### src/rtl/dispense_motor_arbiter.sv
// rtl/dispense_motor_arbiter.sv - round-robin motor driver arbiter with jam timeout, cooldown and sticky faults
module dispense_motor_arbiter #(
  parameter int RUN_TICKS = 8,
  parameter int GAP_TICKS = 2,
  parameter int CW        = 4
) (
  input  logic       CLK,
  input  logic       RESET,
  input  logic       TICK,
  input  logic [2:0] REQ,
  input  logic       PROD,
  input  logic       CLR,
  output logic [2:0] GNT,
  output logic [2:0] MOT,
  output logic [2:0] ACK,
  output logic [2:0] FLT,
  output logic       BUSY,
  output logic [1:0] ST
);

  typedef enum logic [1:0] {
    S_IDLE = 2'b00,
    S_RUN  = 2'b01,
    S_GAP  = 2'b10,
    S_BAD  = 2'b11
  } state_t;

  localparam logic [CW-1:0] RUN_LAST = CW'(RUN_TICKS - 1);
  localparam logic [CW-1:0] GAP_LAST = CW'(GAP_TICKS - 1);

  state_t        st_q, st_d;
  logic [2:0]    gnt_q, gnt_d;
  logic [2:0]    ack_q, ack_d;
  logic [2:0]    flt_q, flt_d;
  logic [2:0]    cur_q, cur_d;    // one-hot channel of the vend in progress
  logic [2:0]    last_q, last_d;  // one-hot channel served most recently
  logic [CW-1:0] cnt_q, cnt_d;
  logic          busy_q, busy_d;
  logic [2:0]    elig;
  logic [2:0]    pick;

  assign elig = REQ & ~flt_q;

  // Round-robin pick: first eligible channel after the one served last.
  always_comb begin
    pick = 3'b000;
    case (last_q)
      3'b001: begin
        if      (elig[1]) pick = 3'b010;
        else if (elig[2]) pick = 3'b100;
        else if (elig[0]) pick = 3'b001;
      end
      3'b010: begin
        if      (elig[2]) pick = 3'b100;
        else if (elig[0]) pick = 3'b001;
        else if (elig[1]) pick = 3'b010;
      end
      default: begin
        if      (elig[0]) pick = 3'b001;
        else if (elig[1]) pick = 3'b010;
        else if (elig[2]) pick = 3'b100;
      end
    endcase
  end

  // Next-state and next-output logic; a fault set on the same edge as CLR survives.
  always_comb begin
    st_d   = st_q;
    gnt_d  = gnt_q;
    ack_d  = 3'b000;
    cnt_d  = cnt_q;
    cur_d  = cur_q;
    last_d = last_q;
    flt_d  = CLR ? 3'b000 : flt_q;
    case (st_q)
      S_IDLE: begin
        if (pick != 3'b000) begin
          gnt_d = pick;
          cur_d = pick;
          cnt_d = '0;
          st_d  = S_RUN;
        end
      end
      S_RUN: begin
        if (PROD) begin
          ack_d = cur_q;
          gnt_d = 3'b000;
          cnt_d = '0;
          st_d  = S_GAP;
        end else if (TICK) begin
          if (cnt_q == RUN_LAST) begin
            flt_d = flt_d | cur_q;
            gnt_d = 3'b000;
            cnt_d = '0;
            st_d  = S_GAP;
          end else begin
            cnt_d = cnt_q + CW'(1);
          end
        end
      end
      S_GAP: begin
        if (TICK) begin
          if (cnt_q == GAP_LAST) begin
            last_d = cur_q;
            cnt_d  = '0;
            st_d   = S_IDLE;
          end else begin
            cnt_d = cnt_q + CW'(1);
          end
        end
      end
      default: begin
        gnt_d = 3'b000;
        cnt_d = '0;
        st_d  = S_IDLE;
      end
    endcase
    busy_d = (st_d == S_RUN) || (st_d == S_GAP);
  end

  // State and output registers; reset drops the motor without waiting for a clock.
  always_ff @(posedge CLK or negedge RESET) begin
    if (!RESET) begin
      st_q   <= S_IDLE;
      gnt_q  <= 3'b000;
      ack_q  <= 3'b000;
      flt_q  <= 3'b000;
      cur_q  <= 3'b000;
      last_q <= 3'b100;
      cnt_q  <= '0;
      busy_q <= 1'b0;
    end else begin
      st_q   <= st_d;
      gnt_q  <= gnt_d;
      ack_q  <= ack_d;
      flt_q  <= flt_d;
      cur_q  <= cur_d;
      last_q <= last_d;
      cnt_q  <= cnt_d;
      busy_q <= busy_d;
    end
  end

  assign GNT  = gnt_q;
  assign MOT  = gnt_q;
  assign ACK  = ack_q;
  assign FLT  = flt_q;
  assign BUSY = busy_q;
  assign ST   = st_q;

endmodule
### config.mk
export PLATFORM = asap7
export DESIGN_NAME = dispense_motor_arbiter
export DESIGN_NICKNAME = d
export VERILOG_FILES = /design/src/rtl/dispense_motor_arbiter.sv
export SDC_FILE = /design/constraint.sdc
export NUM_CORES = 1
export LEC_CHECK = 0
export BUFFER_PORTS_ARGS = -buffer_cell BUFx4_ASAP7_75t_R
export CAP_MARGIN = 5
export CORE_ASPECT_RATIO = 1.1
export CORE_UTILIZATION = 35
export CORNER = BC
export CTS_BUF_LIST = BUFx4_ASAP7_75t_R BUFx8_ASAP7_75t_R
export DETAILED_ROUTE_END_ITERATION = 6
export PLACE_DENSITY = 0.55
export SLEW_MARGIN = 0
export SYNTH_ARGS = -nofsm -noshare
export SYNTH_HDL_FRONTEND = slang
export SYNTH_SLANG_ARGS = --single-unit
### constraint.sdc
# times in ps, capacitances in fF
create_clock -name CLK -period 150 [get_ports CLK]
set_input_delay 30 -clock CLK [delete_from_list [all_inputs] [get_ports CLK]]
set_output_delay 30 -clock CLK [all_outputs]
set_load 2 [all_outputs]
### asap7_excerpts/config.mk
# Excerpt of asap7/config.mk
# The design's config.mk overrides what is set with ?=.
export DONT_USE_CELLS          = *x1p*_ASAP7* *xp*_ASAP7*
export DONT_USE_CELLS          += SDF* ICG*
export IO_PLACER_H             ?= M4
export IO_PLACER_V             ?= M5
export MIN_ROUTING_LAYER       ?= M2
export MIN_CLK_ROUTING_LAYER   ?= M4
export MAX_ROUTING_LAYER       ?= M7
### asap7_excerpts/tech.lef
# Excerpt of asap7/lef/asap7_tech_1x_201209.lef
LAYER M1
  TYPE ROUTING ;
  DIRECTION VERTICAL ;
  PITCH 0.036 ;
  WIDTH 0.018 ;
END M1
LAYER M2
  TYPE ROUTING ;
  DIRECTION HORIZONTAL ;
  WIDTH 0.018 ;
  PITCH 0.045 0.036 ;
END M2
LAYER M3
  TYPE ROUTING ;
  DIRECTION VERTICAL ;
  PITCH 0.036 ;
  WIDTH 0.018 ;
END M3
LAYER M4
  TYPE ROUTING ;
  DIRECTION HORIZONTAL ;
  PITCH 0.048 ;
  WIDTH 0.024 ;
END M4
LAYER M5
  TYPE ROUTING ;
  DIRECTION VERTICAL ;
  PITCH 0.048 ;
  WIDTH 0.024 ;
END M5
LAYER M6
  TYPE ROUTING ;
  DIRECTION HORIZONTAL ;
  PITCH 0.064 ;
  WIDTH 0.032 ;
END M6
LAYER M7
  TYPE ROUTING ;
  DIRECTION VERTICAL ;
  PITCH 0.064 ;
  WIDTH 0.032 ;
  TYPE ROUTING ;
  DIRECTION VERTICAL ;
END M7
# Excerpt of asap7/lef/asap7sc7p5t_28_R_1x_220121a.lef
SITE asap7sc7p5t
  CLASS CORE ;
  SIZE 0.054 BY 0.270 ;
END asap7sc7p5t
### asap7_excerpts/setRC.tcl
# Excerpt of asap7/setRC.tcl
# Resistance in kohm and capacitance in fF, per um of wire. Final timing uses extracted values instead.
set_layer_rc -layer M2 -resistance 4.62311E-02 -capacitance 1.84542E-01
set_layer_rc -layer M3 -resistance 3.63251E-02 -capacitance 1.53955E-01
set_layer_rc -layer M4 -resistance 2.03083E-02 -capacitance 1.89434E-01
set_layer_rc -layer M5 -resistance 1.93005E-02 -capacitance 1.71593E-01
set_layer_rc -layer M6 -resistance 1.18619E-02 -capacitance 1.76146E-01
set_layer_rc -layer M7 -resistance 1.25311E-02 -capacitance 1.47030E-01
set_wire_rc -signal -resistance 3.23151E-02 -capacitance 1.73323E-01
set_wire_rc -clock -resistance 5.13971E-02 -capacitance 1.44549E-01
### asap7_excerpts/cells.lib
/* Parts of the Liberty data used for synthesis and timing (excerpt, values as in the source). It
   holds, for a selection of cell families, the type with the most instances after synthesis of run
   1. It also covers part of the worst setup path after layout of run 1. Some of that path's arcs
   have their delay table, with only the index points near the path's slews and loads. Where several
   tables fit an arc's edges, the slowest sets its delay; tables that set no delay on this path are
   left out. Units and nominal conditions, the same in each file, are given once. Other cells,
   attributes and tables are omitted. */
/* asap7/lib/NLDM/asap7sc7p5t_AO_RVT_FF_nldm_211120.lib.gz */
library (asap7sc7p5t_AO_RVT_FF_nldm_211120) {
  delay_model : table_lookup;
  capacitive_load_unit (1,ff);
  leakage_power_unit : "1pW";
  time_unit : "1ps";
  voltage_unit : "1V";
  nom_temperature : 0;
  nom_voltage : 0.77;
  operating_conditions (PVT_0P77V_0C) {
    process : 1;
    temperature : 0;
    voltage : 0.77;
  }
  lu_table_template (delay_template_7x7_x1) {
    variable_1 : input_net_transition;
    variable_2 : total_output_net_capacitance;
  }
  cell (AO21x1_ASAP7_75t_R) {
    area : 0.08748;
    leakage_power () {
      value : 82.0151;
    }
    pin (Y) {
      direction : output;
      function : "(A1 * A2) + (B)";
      timing () {
        related_pin : "B";
        timing_sense : positive_unate;
        timing_type : combinational;
        when : "(!A1 * A2)";
        cell_rise (delay_template_7x7_x1) {
          index_1 ("10, 20");
          index_2 ("0.72, 1.44, 2.88");
          values ( \
            "11.8318, 13.9384, 17.8686", \
            "13.9533, 16.1035, 20.0729" \
          );
        }
      }
    }
    pin (A1) {
      direction : input;
      capacitance : 0.620008;
      rise_capacitance : 0.620008;
      fall_capacitance : 0.611597;
    }
    pin (A2) {
      direction : input;
      capacitance : 0.634173;
      rise_capacitance : 0.634173;
      fall_capacitance : 0.634001;
    }
    pin (B) {
      direction : input;
      capacitance : 0.634463;
      rise_capacitance : 0.626818;
      fall_capacitance : 0.634463;
    }
  }
}
/* asap7/lib/NLDM/asap7sc7p5t_INVBUF_RVT_FF_nldm_220122.lib.gz */
library (asap7sc7p5t_INVBUF_RVT_FF_nldm_211120) {
  lu_table_template (delay_template_7x7_x1) {
    variable_1 : input_net_transition;
    variable_2 : total_output_net_capacitance;
  }
  cell (BUFx6f_ASAP7_75t_R) {
    area : 0.1458;
    pin (Y) {
      direction : output;
      function : "A";
      timing () {
        related_pin : "A";
        timing_sense : positive_unate;
        timing_type : combinational;
        cell_rise (delay_template_7x7_x1) {
          index_1 ("5, 10, 20, 40");
          index_2 ("2.88, 5.76, 11.52");
          values ( \
            "11.1796, 12.8783, 15.8158", \
            "12.7552, 14.4453, 17.3573", \
            "15.2904, 17.0001, 19.9247", \
            "18.7636, 20.5212, 23.5191" \
          );
        }
      }
    }
    pin (A) {
      direction : input;
      capacitance : 1.33316;
      rise_capacitance : 1.33316;
      fall_capacitance : 1.32962;
    }
  }
  cell (INVx1_ASAP7_75t_R) {
    area : 0.04374;
    leakage_power () {
      value : 32.6162;
    }
    pin (Y) {
      direction : output;
      function : "!A";
    }
    pin (A) {
      direction : input;
      capacitance : 0.683716;
      rise_capacitance : 0.683678;
      fall_capacitance : 0.683716;
    }
  }
}
/* asap7/lib/NLDM/asap7sc7p5t_OA_RVT_FF_nldm_211120.lib.gz */
library (asap7sc7p5t_OA_RVT_FF_nldm_211120) {
  lu_table_template (delay_template_7x7_x1) {
    variable_1 : input_net_transition;
    variable_2 : total_output_net_capacitance;
  }
  cell (OA211x2_ASAP7_75t_R) {
    area : 0.11664;
    pin (Y) {
      direction : output;
      function : "(A1 * B * C) + (A2 * B * C)";
      timing () {
        related_pin : "B";
        timing_sense : positive_unate;
        timing_type : combinational;
        when : "(A1 * !A2 * C)";
        cell_rise (delay_template_7x7_x1) {
          index_1 ("5, 10");
          index_2 ("2.88, 5.76");
          values ( \
            "22.859, 27.6357", \
            "23.8775, 28.6563" \
          );
        }
      }
    }
    pin (A1) {
      direction : input;
      capacitance : 0.541166;
      rise_capacitance : 0.536639;
      fall_capacitance : 0.541166;
    }
    pin (A2) {
      direction : input;
      capacitance : 0.570419;
      rise_capacitance : 0.570067;
      fall_capacitance : 0.570419;
    }
    pin (B) {
      direction : input;
      capacitance : 0.437017;
      rise_capacitance : 0.437017;
      fall_capacitance : 0.430291;
    }
    pin (C) {
      direction : input;
      capacitance : 0.447261;
      rise_capacitance : 0.447261;
      fall_capacitance : 0.439142;
    }
  }
}
/* asap7/lib/NLDM/asap7sc7p5t_SIMPLE_RVT_FF_nldm_211120.lib.gz */
library (asap7sc7p5t_SIMPLE_RVT_FF_nldm_250407) {
  lu_table_template (delay_template_7x7) {
    variable_1 : input_net_transition;
    variable_2 : total_output_net_capacitance;
  }
  cell (AND4x2_ASAP7_75t_R) {
    area : 0.11664;
    pin (Y) {
      direction : output;
      function : "(A * B * C * D)";
      timing () {
        related_pin : "B";
        timing_sense : positive_unate;
        timing_type : combinational;
        cell_rise (delay_template_7x7) {
          index_1 ("5, 10, 20");
          index_2 ("1.44, 2.88, 5.76");
          values ( \
            "25.0869, 28.3533, 33.6849", \
            "26.0284, 29.3006, 34.6245", \
            "28.0405, 31.3066, 36.6259" \
          );
        }
      }
    }
    pin (A) {
      direction : input;
      capacitance : 0.656848;
      rise_capacitance : 0.655768;
      fall_capacitance : 0.656848;
    }
    pin (B) {
      direction : input;
      capacitance : 0.613642;
      rise_capacitance : 0.613642;
      fall_capacitance : 0.602716;
    }
    pin (C) {
      direction : input;
      capacitance : 0.611367;
      rise_capacitance : 0.611367;
      fall_capacitance : 0.600087;
    }
    pin (D) {
      direction : input;
      capacitance : 0.629098;
      rise_capacitance : 0.629098;
      fall_capacitance : 0.616871;
    }
  }
  cell (NAND2x1_ASAP7_75t_R) {
    area : 0.08748;
    cell_leakage_power : 73.0228;
    leakage_power () {
      value : 73.0228;
    }
    pin (Y) {
      direction : output;
      function : "(!A) + (!B)";
    }
    pin (A) {
      direction : input;
      capacitance : 1.07898;
      rise_capacitance : 1.07898;
      fall_capacitance : 1.04531;
    }
    pin (B) {
      direction : input;
      capacitance : 1.08055;
      rise_capacitance : 1.07894;
      fall_capacitance : 1.08055;
    }
  }
  cell (OR2x2_ASAP7_75t_R) {
    area : 0.08748;
    pin (Y) {
      direction : output;
      function : "(A) + (B)";
      timing () {
        related_pin : "B";
        timing_sense : positive_unate;
        timing_type : combinational;
        cell_rise (delay_template_7x7) {
          index_1 ("5, 10, 20");
          index_2 ("1.44, 2.88");
          values ( \
            "13.5232, 15.8733", \
            "15.043, 17.3886", \
            "17.8193, 20.1622" \
          );
        }
      }
    }
    pin (A) {
      direction : input;
      capacitance : 0.574119;
      rise_capacitance : 0.561511;
      fall_capacitance : 0.574119;
    }
    pin (B) {
      direction : input;
      capacitance : 0.572042;
      rise_capacitance : 0.572042;
      fall_capacitance : 0.571471;
    }
  }
}
/* asap7/lib/NLDM/asap7sc7p5t_SEQ_RVT_FF_nldm_220123.lib */
library (asap7sc7p5t_SEQ_RVT_FF_nldm_220123) {
  lu_table_template (delay_template_7x7) {
    variable_1 : input_net_transition;
    variable_2 : total_output_net_capacitance;
  }
  cell (DFFASRHQNx1_ASAP7_75t_R) {
    area : 0.37908;
    leakage_power () {
      value : 190.671;
    }
    pin (QN) {
      direction : output;
      function : "IQN";
      timing () {
        related_pin : "CLK";
        timing_sense : non_unate;
        timing_type : rising_edge;
        cell_rise (delay_template_7x7) {
          index_1 ("5, 10, 20");
          index_2 ("1.44, 2.88, 5.76");
          values ( \
            "40.4758, 46.3054, 55.9834", \
            "42.001, 47.8334, 57.5094", \
            "44.7092, 50.5411, 60.2201" \
          );
        }
      }
    }
    pin (CLK) {
      direction : input;
      capacitance : 0.503152;
      rise_capacitance : 0.503152;
      fall_capacitance : 0.502958;
    }
    pin (D) {
      direction : input;
      capacitance : 0.623429;
      rise_capacitance : 0.623429;
      fall_capacitance : 0.620511;
    }
    pin (RESETN) {
      direction : input;
      capacitance : 0.802909;
      rise_capacitance : 0.802909;
      fall_capacitance : 0.800303;
    }
    pin (SETN) {
      direction : input;
      capacitance : 1.16446;
      rise_capacitance : 1.16211;
      fall_capacitance : 1.16446;
    }
    ff (IQN,IQNN) {
      clear : "!SETN";
      clocked_on : "CLK";
      next_state : "!D";
      preset : "!RESETN";
    }
  }
}
## Yosys cells after proc, flatten, opt, wreduce, memory -nomap -nowiden

Index checks and enable logic that the tools add are counted.

| word-level totals | value |
|---|---|
| logic and storage cells | 68 |
| output and inout port bits | 15 |
| bits of input ports | 8 |
| flip-flop bits (word level) | 22 |

| operators by class | value |
|---|---|
| reduce and logical (&&, ||, !) cells | 7 |
| muxes and demuxes | 36 |
| bitwise logic cells | 4 |
| equal/unequal tests | 12 |
| $add $sub $neg | 1 |

Operator list:

| cell | number |
|---|---|
| two-way mux 3 bit | 17 |
| two-way mux 4 bit | 6 |
| two-way mux 2 bit | 8 |
| one-hot mux 4 bit (3 select lines) | 1 |
| one-hot mux 3 bit (3 select lines) | 1 |
| != test 3 bit (second input constant) | 2 |
| one-hot mux 2 bit (3 select lines) | 1 |
| one-hot mux 3 bit (2 select lines) | 1 |
| AND reduction 3 bit | 2 |
| adder 4 x 1 -> 4 bit (second input constant) | 1 |
| == test 2 x 1 -> 1 bit (second input constant) | 2 |
| == test 2 bit (second input constant) | 2 |
| == test 4 x 1 -> 1 bit (second input constant) | 1 |
| == test 4 x 3 -> 1 bit (second input constant) | 1 |
| != test 2 bit (second input constant) | 2 |
| AND reduction 4 bit | 1 |
| bitwise AND 3 bit | 1 |
| == test 3 x 1 -> 1 bit (second input constant) | 1 |
| == test 3 x 2 -> 1 bit (second input constant) | 1 |
| NOT 3 bit | 1 |
| OR 3 bit | 1 |
| nonzero test 3 bit | 1 |
| logical NOT 2 bit | 1 |
| AND reduction 2 bit | 1 |
| 3 further kinds | 3 |

## Depth between registers and ports, before layout

Gate-level depths: netlist of run 1.

| logic depth | value |
|---|---|
| word-level depth | 11 |
| mapped depth | 5 |
| gate-level depth less buffers | 4 |

## Worst setup path before layout of run 1

No wires, ideal clock.

| timing path | value |
|---|---|
| path kind | flip-flop to flip-flop |
| start point | register cnt_q[1] |
| end point | register flt_q[2] (netlist: FLT[2]) |
| setup slack | -9.4 ps |
| data arrival time | 143.7 ps |
| buffers on the path | 0 |
| cell stages (with the launch flop) | 4 |
| period minus slack after synthesis | 159.4 ps |
| library setup time | 15.8 ps |
| data required time | 134.2 ps |
| cell sequence | DFFASRHQNx1 > OR5x1 > OR4x2 > OAI22x1 |

| on the way | value |
|---|---|
| word-level cells in the longest chain between the ends | 5 |

Ends and longest elaborated chain:

| element | line | RTL |
|---|---|---|
| start: declaration | 37 | `logic [CW-1:0] cnt_q, cnt_d;` |
| start signal: assignment | 139 | `cnt_q <= cnt_d;` |
| == test 4 x 3 -> 1 bit | 91 | `if (cnt_q == RUN_LAST) begin` |
| two-way mux 3 bit | 91 |  |
| two-way mux 3 bit | 90 | `end else if (TICK) begin` |
| two-way mux 3 bit | 85 | `if (PROD) begin` |
| two-way mux 3 bit | 75 | `case (st_q)` |
| via flt_d[2] | 34 | `logic [2:0] flt_q, flt_d;` |
| end signal: assignment | 136 | `flt_q <= flt_d;` |
| end: declaration | 34 |  |

The timed path passes the listed nets, and every way through them passes these cells.
A chain may end at the register's enable or synchronous reset.

## Worst setup path in the final report of run 1

| timing path | value |
|---|---|
| start point | register st_q[1] (netlist: ST[1]) |
| end point | register cnt_q[2] |

| on the way | value |
|---|---|
| word-level cells in the longest chain between the ends | 3 |
| elaborated cells between the ends (all ways) | 8 |
| classes of those cells | 5 x eq/ne; 1 x mux; 2 x reduce/logical |

Ends and longest elaborated chain:

| element | line | RTL |
|---|---|---|
| start: declaration | 31 | `state_t st_q, st_d;` |
| start signal: assignment | 133 | `st_q <= st_d;` |
| == test 2 x 1 -> 1 bit (tied with other cells) | 75 |  |
| != test 3 bit (no line) or != test 2 bit (tied branches) | -- |  |
| AND reduction 3 bit (no line) | -- |  |

Parallel ways exist; a longest one is shown, timed or not.

## Use of the excerpt's cells after synthesis of run 1

Instances and area:

| cell | number | total area (um^2) |
|---|---|---|
| DFFASRHQNx1 | 22 | 8.340 |
| INVx1 | 18 | 0.787 |
| AO21x1 | 8 | 0.700 |
| NAND2x1 | 8 | 0.700 |
| AND4x2 | 1 | 0.117 |
| OA211x2 | 1 | 0.117 |
| OR2x2 | 1 | 0.087 |
| types not in the excerpt (26) | 61 | 6.780 |
| all cells | 120 | 17.627 |

## Worst setup path after layout of run 1, arc by arc

With extracted wires. A load is pins plus wire; the timer also models wire resistance, so a delay can differ from the table's value at that load.

| launch | value |
|---|---|
| path kind | flip-flop to flip-flop |
| launch clock arrival | 39.2 ps |

Arc by arc:

| cell | timing arc | edges | wire delay to the input (ps) | input slew (ps) | fanout | output load (fF) | arc delay (ps) |
|---|---|---|---|---|---|---|---|
| DFFASRHQNx1 | CLK->QN | rise->rise | 0.0 | 17.9 | 1 | 1.44 | 44.1 |
| BUFx6f | A->Y | rise->rise | 0.1 | 18.3 | 2 | 3.69 | 15.2 |
| BUFx6f | A->Y | rise->rise | 0.4 | 7.6 | 5 | 5.41 | 13.2 |
| OR2x2 | B->Y | rise->rise | 0.7 | 9.3 | 1 | 0.73 | 13.7 |
| OA211x2 | B->Y | rise->rise | 0.1 | 5.9 | 6 | 4.33 | 25.1 |
| AND4x2 | B->Y | rise->rise | 0.5 | 19.7 | 1 | 0.97 | 26.9 |
| AO21x1 | B->Y | rise->rise | 0.1 | 10.5 | 1 | 0.86 | 12.3 |

| end of the path | value |
|---|---|
| data arrival time | 191.7 ps |
| data required time | 177.7 ps |
| setup slack | -14.1 ps |

==> metrics, run 1 <==
M4 WL 19 um; largest net degree at the start of global routing 23; VDD IR max 6.96 mV; Detailed Place HPWL 285 um; first drt pass iteration count 2; violated checks setup timing; Final setup violation count 16; worst hold slack 6.27 ps; number of global-route vias before repair 1257; Final Cycle Share 1.09; placed cell count 228; Clock Sink Count 22; CP required 178 ps; RSZ-0062 raised after global routing true; Mapped Cells 120; Die H 9.44 um; DR vias 1347; Tmin final 164 ps; Crit. End Element flip-flop; Ports 23; Row Count 27; post-route ant nets 0; Max Cap Violations 0; detailed-route vias per instance 5.50; crit-path max cell delay 44 ps; Worst EP arrival 192 ps; TritonCTS buffer count 3; M3 WL post-DR 181 um; Total Wirelength 361 um; core area 48.8 um^2; Post-Layout Inst Area 25.7 um^2; Worst Tran Pin Value 45.3 ps; first-pass GRT wire length 588 um; chip width 8.77 um; Hold Crit Class in -> async; crit-path max FO 6; input/output buffers 22; DRC 0; Clock transition at path regs 18 ps; Area Growth Syn to Fin 46.1%; crit-path cells BUFx6f -> BUFx6f -> OR2x2 -> OA211x2 -> AND4x2 -> AO21x1; worst-case clock buffer depth 2; final-stage net count 200; Worst Clk Skew 2.23 ps; synthesis warning total 1; M2 wire length 146 um; Critical Path Source Type flip-flop; fin util 0.527; Syn Area/Cell 0.147 um^2; Leak 14.2 nW; register area share after synthesis 0.473; #FFs+latches synth 22; post-synthesis cell area 17.6 um^2; Pins Over Slew Limit 0; CTS tree built; Skew-Pair Late Insertion Delay 40 ps; Final GP Congestion 0.536; grt total ovfl 0; # diodes 0; Root Driver BUFx4; placed cell areas 23.5 um^2; outcome complete, but fails checks; Netlist cell types 33; initial core utilization 0.361; Non-Filler Instances 245; critical path's most frequent cell BUFx6f; H-tree depth 1; Setup WS post-layout -14.1 ps; Peak Freq 6.10 GHz; pwr/cell area 44600 nW/um^2; pre-CTS setup slack -7.22 ps; Hold Fails Final Rpt 0; Crit Path Category reg -> reg; GRT Overall Usage 0.0569; wire per inst 1.47 um; die area 82.8 um^2; Slew Limit Headroom 0.858; layout cell share with drive strength beyond 1 0.455; 1st-iter DRT viols 21; CP max stage cell DFFASRHQNx1
[cells in the mapped netlist]
cell type / number / area, um^2
BUFx2: 3 / 0.219
NAND2x1: 8 / 0.700
OAI22x1: 5 / 0.729
OA31x2: 1 / 0.219
AND3x1: 4 / 0.350
OR2x2: 1 / 0.0875
AND4x2: 1 / 0.117
AO32x1: 1 / 0.117
OAI21x1: 4 / 0.467
AOI22x1: 1 / 0.146
NOR3x1: 2 / 0.321
XOR2x2: 2 / 0.321
AO21x1: 8 / 0.700
INVx1: 18 / 0.787
AO22x1: 2 / 0.262
NOR2x1: 5 / 0.437
OR3x1: 3 / 0.262
OR4x1: 1 / 0.102
OA211x2: 1 / 0.117
AND2x2: 6 / 0.525
AOI211x1: 1 / 0.175
TIEHIx1: 1 / 0.0437
OA21x2: 3 / 0.306
XNOR2x2: 1 / 0.160
AO31x2: 1 / 0.233
BUFx3: 3 / 0.262
AND5x1: 3 / 0.350
INVx3: 1 / 0.0729
OR4x2: 2 / 0.233
DFFASRHQNx1: 22 / 8.34
OR5x1: 1 / 0.117
INVx2: 2 / 0.117
AOI21x1: 2 / 0.233
[placed cells by master (no fill, tap or decap), types with 4 or more instances in the layout]
| cell type | instances |
|---|---|
| BUFx6f | 8 |
| AO21x1 | 8 |
| DFFASRHQNx1 | 22 |
| BUFx4f | 7 |
| NOR2x1 | 5 |
| TIEHIx1 | 22 |
| OAI22x1 | 5 |
| INVx2 | 6 |
| INVx1 | 13 |
| OAI21x1 | 4 |
| NAND2x1 | 5 |
| BUFx3 | 24 |
| AND2x2 | 6 |
| BUFx4 | 14 |
[cell type report]
cell class / instances / area (um^2)
inverter: 21 / 1.06
sequential: 22 / 8.34
fill: 251 / 23.1
multi-input combinational: 70 / 7.98
timing repair buffer: 52 / 5.35
clock buffer: 4 / 0.481
tap: 54 / 1.57
tie: 22 / 0.962
[kinds of logic after synthesis]
kind of cell              share of synthesized area
other                                       0.00248
and+or+nand+nor                               0.204
buffers and inverters                        0.0827
xor gates and xnor gates                     0.0273
DFF                                           0.473
AOI/OAI and AO/OA                             0.210
[where the power goes]
| group | internal [W] | switching, W | total, W |
|---|---|---|---|
| sequential | 0.000272 | 0.0000680 | 0.000340 |
| clock | 0.0000781 | 0.0000685 | 0.000147 |
| combinational | 0.000362 | 0.000299 | 0.000662 |
[critical path: cells and delay by family, from the launching register on]
| family | cells | cell delay, ps |
|---|---|---|
| buffers and inverters | 2 | 28 |
| DFF | 1 | 44 |
| AOI/OAI and AO/OA | 2 | 37 |
| and+or+nand+nor | 2 | 41 |
[final timing paths]
path	startpoint	to	slack, ps	cells after the start
max	ST[1]	cnt_q[2]	-14	6
min	RESET	ST[1]	6	2
max reg2reg	ST[1]	cnt_q[2]	-14	6
min reg2reg	GNT[1]	GNT[1]	41	1
max in group asynchronous	RESET	last_q[2]	116	2
min in group CLK	CLR	FLT[2]	12	3
[sequential cells by signal, summed over array words and instances, names as in the netlist]
register and flops:
BUSY 1, last_q 3, ST 2, cnt_q 4
ACK 3, GNT 3, cur_q 3, FLT 3
[through the flow]
| stage | power, W | TNS [ps] |
|---|---|---|
| 6_report | 0.00115 | -71.9 |
| 5_1_grt | 0.00119 | -140 |
| 4_1_cts | 0.00113 | -73.4 |
| 3_5_place_dp | 0.000914 | -31.9 |
| 3_3_place_gp | 0.000912 | -25.2 |
| 2_1_floorplan | 0.000750 | -28.3 |
[metal layers]
metal  share of wire  vias to the layer above  track usage
M7                 0                        -            0
M5             0.036                        0       0.0200
M6                 0                        0            0
M2              0.40                      742        0.128
M3              0.50                       64        0.116
M1                 -                      524            -
M4             0.053                       17       0.0129
[timing repair]
item,CTS,global route
endpoints found under the hold margin,24,0
setup buffers,9,2
hold buffers,2,0
resized for setup,16,12
setup endpoints to repair,19,28
pin swaps,9,1
No activity file was read; power rests on OpenSTA's default activity.
==> run 2, diff against run 1 <==
--- a/config.mk
+++ b/config.mk
@@ -7,12 +7,14 @@
 export LEC_CHECK = 0
 export BUFFER_PORTS_ARGS = -buffer_cell BUFx4_ASAP7_75t_R
 export CAP_MARGIN = 5
+export CELL_PAD_IN_SITES_DETAIL_PLACEMENT = 0
+export CELL_PAD_IN_SITES_GLOBAL_PLACEMENT = 1
 export CORE_ASPECT_RATIO = 1.1
 export CORE_UTILIZATION = 35
 export CORNER = BC
 export CTS_BUF_LIST = BUFx4_ASAP7_75t_R BUFx8_ASAP7_75t_R
 export DETAILED_ROUTE_END_ITERATION = 6
-export PLACE_DENSITY = 0.55
+export PLACE_DENSITY = 0.65
 export SLEW_MARGIN = 0
 export SYNTH_ARGS = -nofsm -noshare
 export SYNTH_HDL_FRONTEND = slang
==> metrics, run 2 (synthesis results as in run 1) <==
Detailed Place HPWL 279 um (-2.3%); Area Growth Syn to Fin 44.0%; Hold Crit Class in -> async; number of global-route vias before repair 1244 (-1.0%); Skew-Pair Late Insertion Delay 41 ps (about the same); commonest non-fill, non-tap cells in the layout 22 x DFFASRHQNx1, 22 x TIEHIx1, 20 x BUFx3, 18 x BUFx4, 15 x INVx1; Tmin final 165 ps (+1.29 ps); 1st-iter DRT viols 37 (+76%); die area 82.8 um^2 (unchanged); worst-case clock buffer depth 2 (unchanged); Final GP Congestion 0.498 (-7.1%); input/output buffers 22 (unchanged); M4 WL 22 um (+16%); Slew Limit Headroom 0.858 (about the same); Crit. End Element flip-flop; M2 wire length 142 um (-2.7%); core area 48.8 um^2 (unchanged); Ports 23 (unchanged); initial core utilization 0.361 (unchanged); first drt pass iteration count 3 (+1); largest net degree at the start of global routing 23 (unchanged); VDD IR max 7.50 mV (+7.8%); crit-path max FO 6 (unchanged); M3 WL post-DR 182 um (+0.55%); Row Count 27 (unchanged); wire per inst 1.48 um (+0.12%); Die H 9.44 um (unchanged); post-route ant nets 0 (unchanged); Leak 13.8 nW (-2.3%); DRC 0 (unchanged); layout cell share with drive strength beyond 1 0.426 (-0.0300); TritonCTS buffer count 3 (unchanged); Reg with most FFs cnt_q; Clock transition at path regs 21 ps (+3 ps); CTS tree built; Max Cap Violations 0 (unchanged); total power 0.00112 W (-2.2%); Pins Over Slew Limit 0 (unchanged); Peak Freq 6.05 GHz (-0.78%); Clock Sink Count 22 (unchanged); placed cell areas 23.3 um^2 (-0.75%); fin util 0.520 (-0.00747); violated checks setup timing; # diodes 0 (unchanged); Post-Layout Inst Area 25.4 um^2 (-1.4%); pwr/cell area 44200 nW/um^2 (-0.81%); Setup WS post-layout -15.3 ps (-1.29 ps); Total Wirelength 357 um (-1.1%); detailed-route vias per instance 5.41 (-1.5%); Worst EP arrival 204 ps (+12 ps); RSZ-0062 raised after global routing true; final-stage net count 197 (-1.5%); outcome complete, but fails checks; number of flip-flops in the largest register 4 (unchanged); Worst Tran Pin Value 45.5 ps (+0.169 ps); Hold Fails Final Rpt 0 (unchanged); first-pass GRT wire length 570 um (-3.1%); chip width 8.77 um (unchanged); GRT Overall Usage 0.0552 (-0.00166); Crit Path Category reg -> reg; CP required 189 ps (+11 ps); Worst Clk Skew 3.57 ps (+1.34 ps); H-tree depth 1 (unchanged); DR vias 1310 (-2.7%); Root Driver BUFx4; grt total ovfl 0 (unchanged); Final Cycle Share 1.10 (+0.00858); Final setup violation count 16 (unchanged); Final TNS setup -111 ps (-39.0 ps); Critical Path Source Type flip-flop; R2R depth 6 (unchanged)
## run 2: timing repair
action                     in CTS  in global routing
hold buffers                    1                  1
hold endpoints to repair       22                  3
gates resized for setup        15                  7
setup endpoints to repair      15                 28
pin swaps                       8                  7
setup buffers                   7                  3
gates cloned                    0                  0
## run 2: final timing paths
kind | startpoint | to | slack, ps
hold / removal | RESET | last_q[0] | 6
setup reg to reg | ST[1] | cnt_q[1] | -15
hold reg to reg | GNT[1] | GNT[1] | 39
setup / recovery | ST[1] | cnt_q[1] | -15
max in group asynchronous | RESET | last_q[2] | 120
min in group CLK | CLR | FLT[0] | 12
## run 2: cell type report
cell class                 instances  area [um^2]
fill                             283         23.4
sequential                        22         8.34
multi-input combinational         70         7.90
timing repair buffer              49         5.09
tap                               54         1.57
inverter                          21         1.04
tie                               22        0.962
clock buffer                       4        0.481
## run 2: power breakdown
group / internal, W / switching [W] / leakage, nW
Clock: 0.0000781 / 0.0000684 / 0.381
Sequential: 0.000272 / 0.0000645 / 2.39
Combinational: 0.000347 / 0.000293 / 11.1
Total: 0.000697 / 0.000426 / 13.8
## run 2: worst max-delay path, cell delays in order, from the launching register on
cell and delay (ps):
DFFASRHQNx1 46, BUFx6f 17, BUFx6f 14, OR2x2 16, OA211x2 31, AO21x1 18
AO32x1 21
## run 2: through the flow
stage	cells	worst slack [ps]	hold WS (ps)
global route	242	-16.3	6.46
detailed placement	226	-6.79	38.6
finish	242	-15.3	5.62
CTS	238	-13.2	0.281
floorplan	141	-9.43	4.21
global placement	226	-6.60	38.9
## run 2: layer usage
metal / GRT usage / part of all wire / vias to the layer above
M7: 0 / 0 / -
M6: 0 / 0 / 0
M5: 0.0184 / 0.028 / 0
M4: 0.0124 / 0.062 / 15
M3: 0.113 / 0.51 / 54
M2: 0.125 / 0.40 / 723
M1: - / - / 518
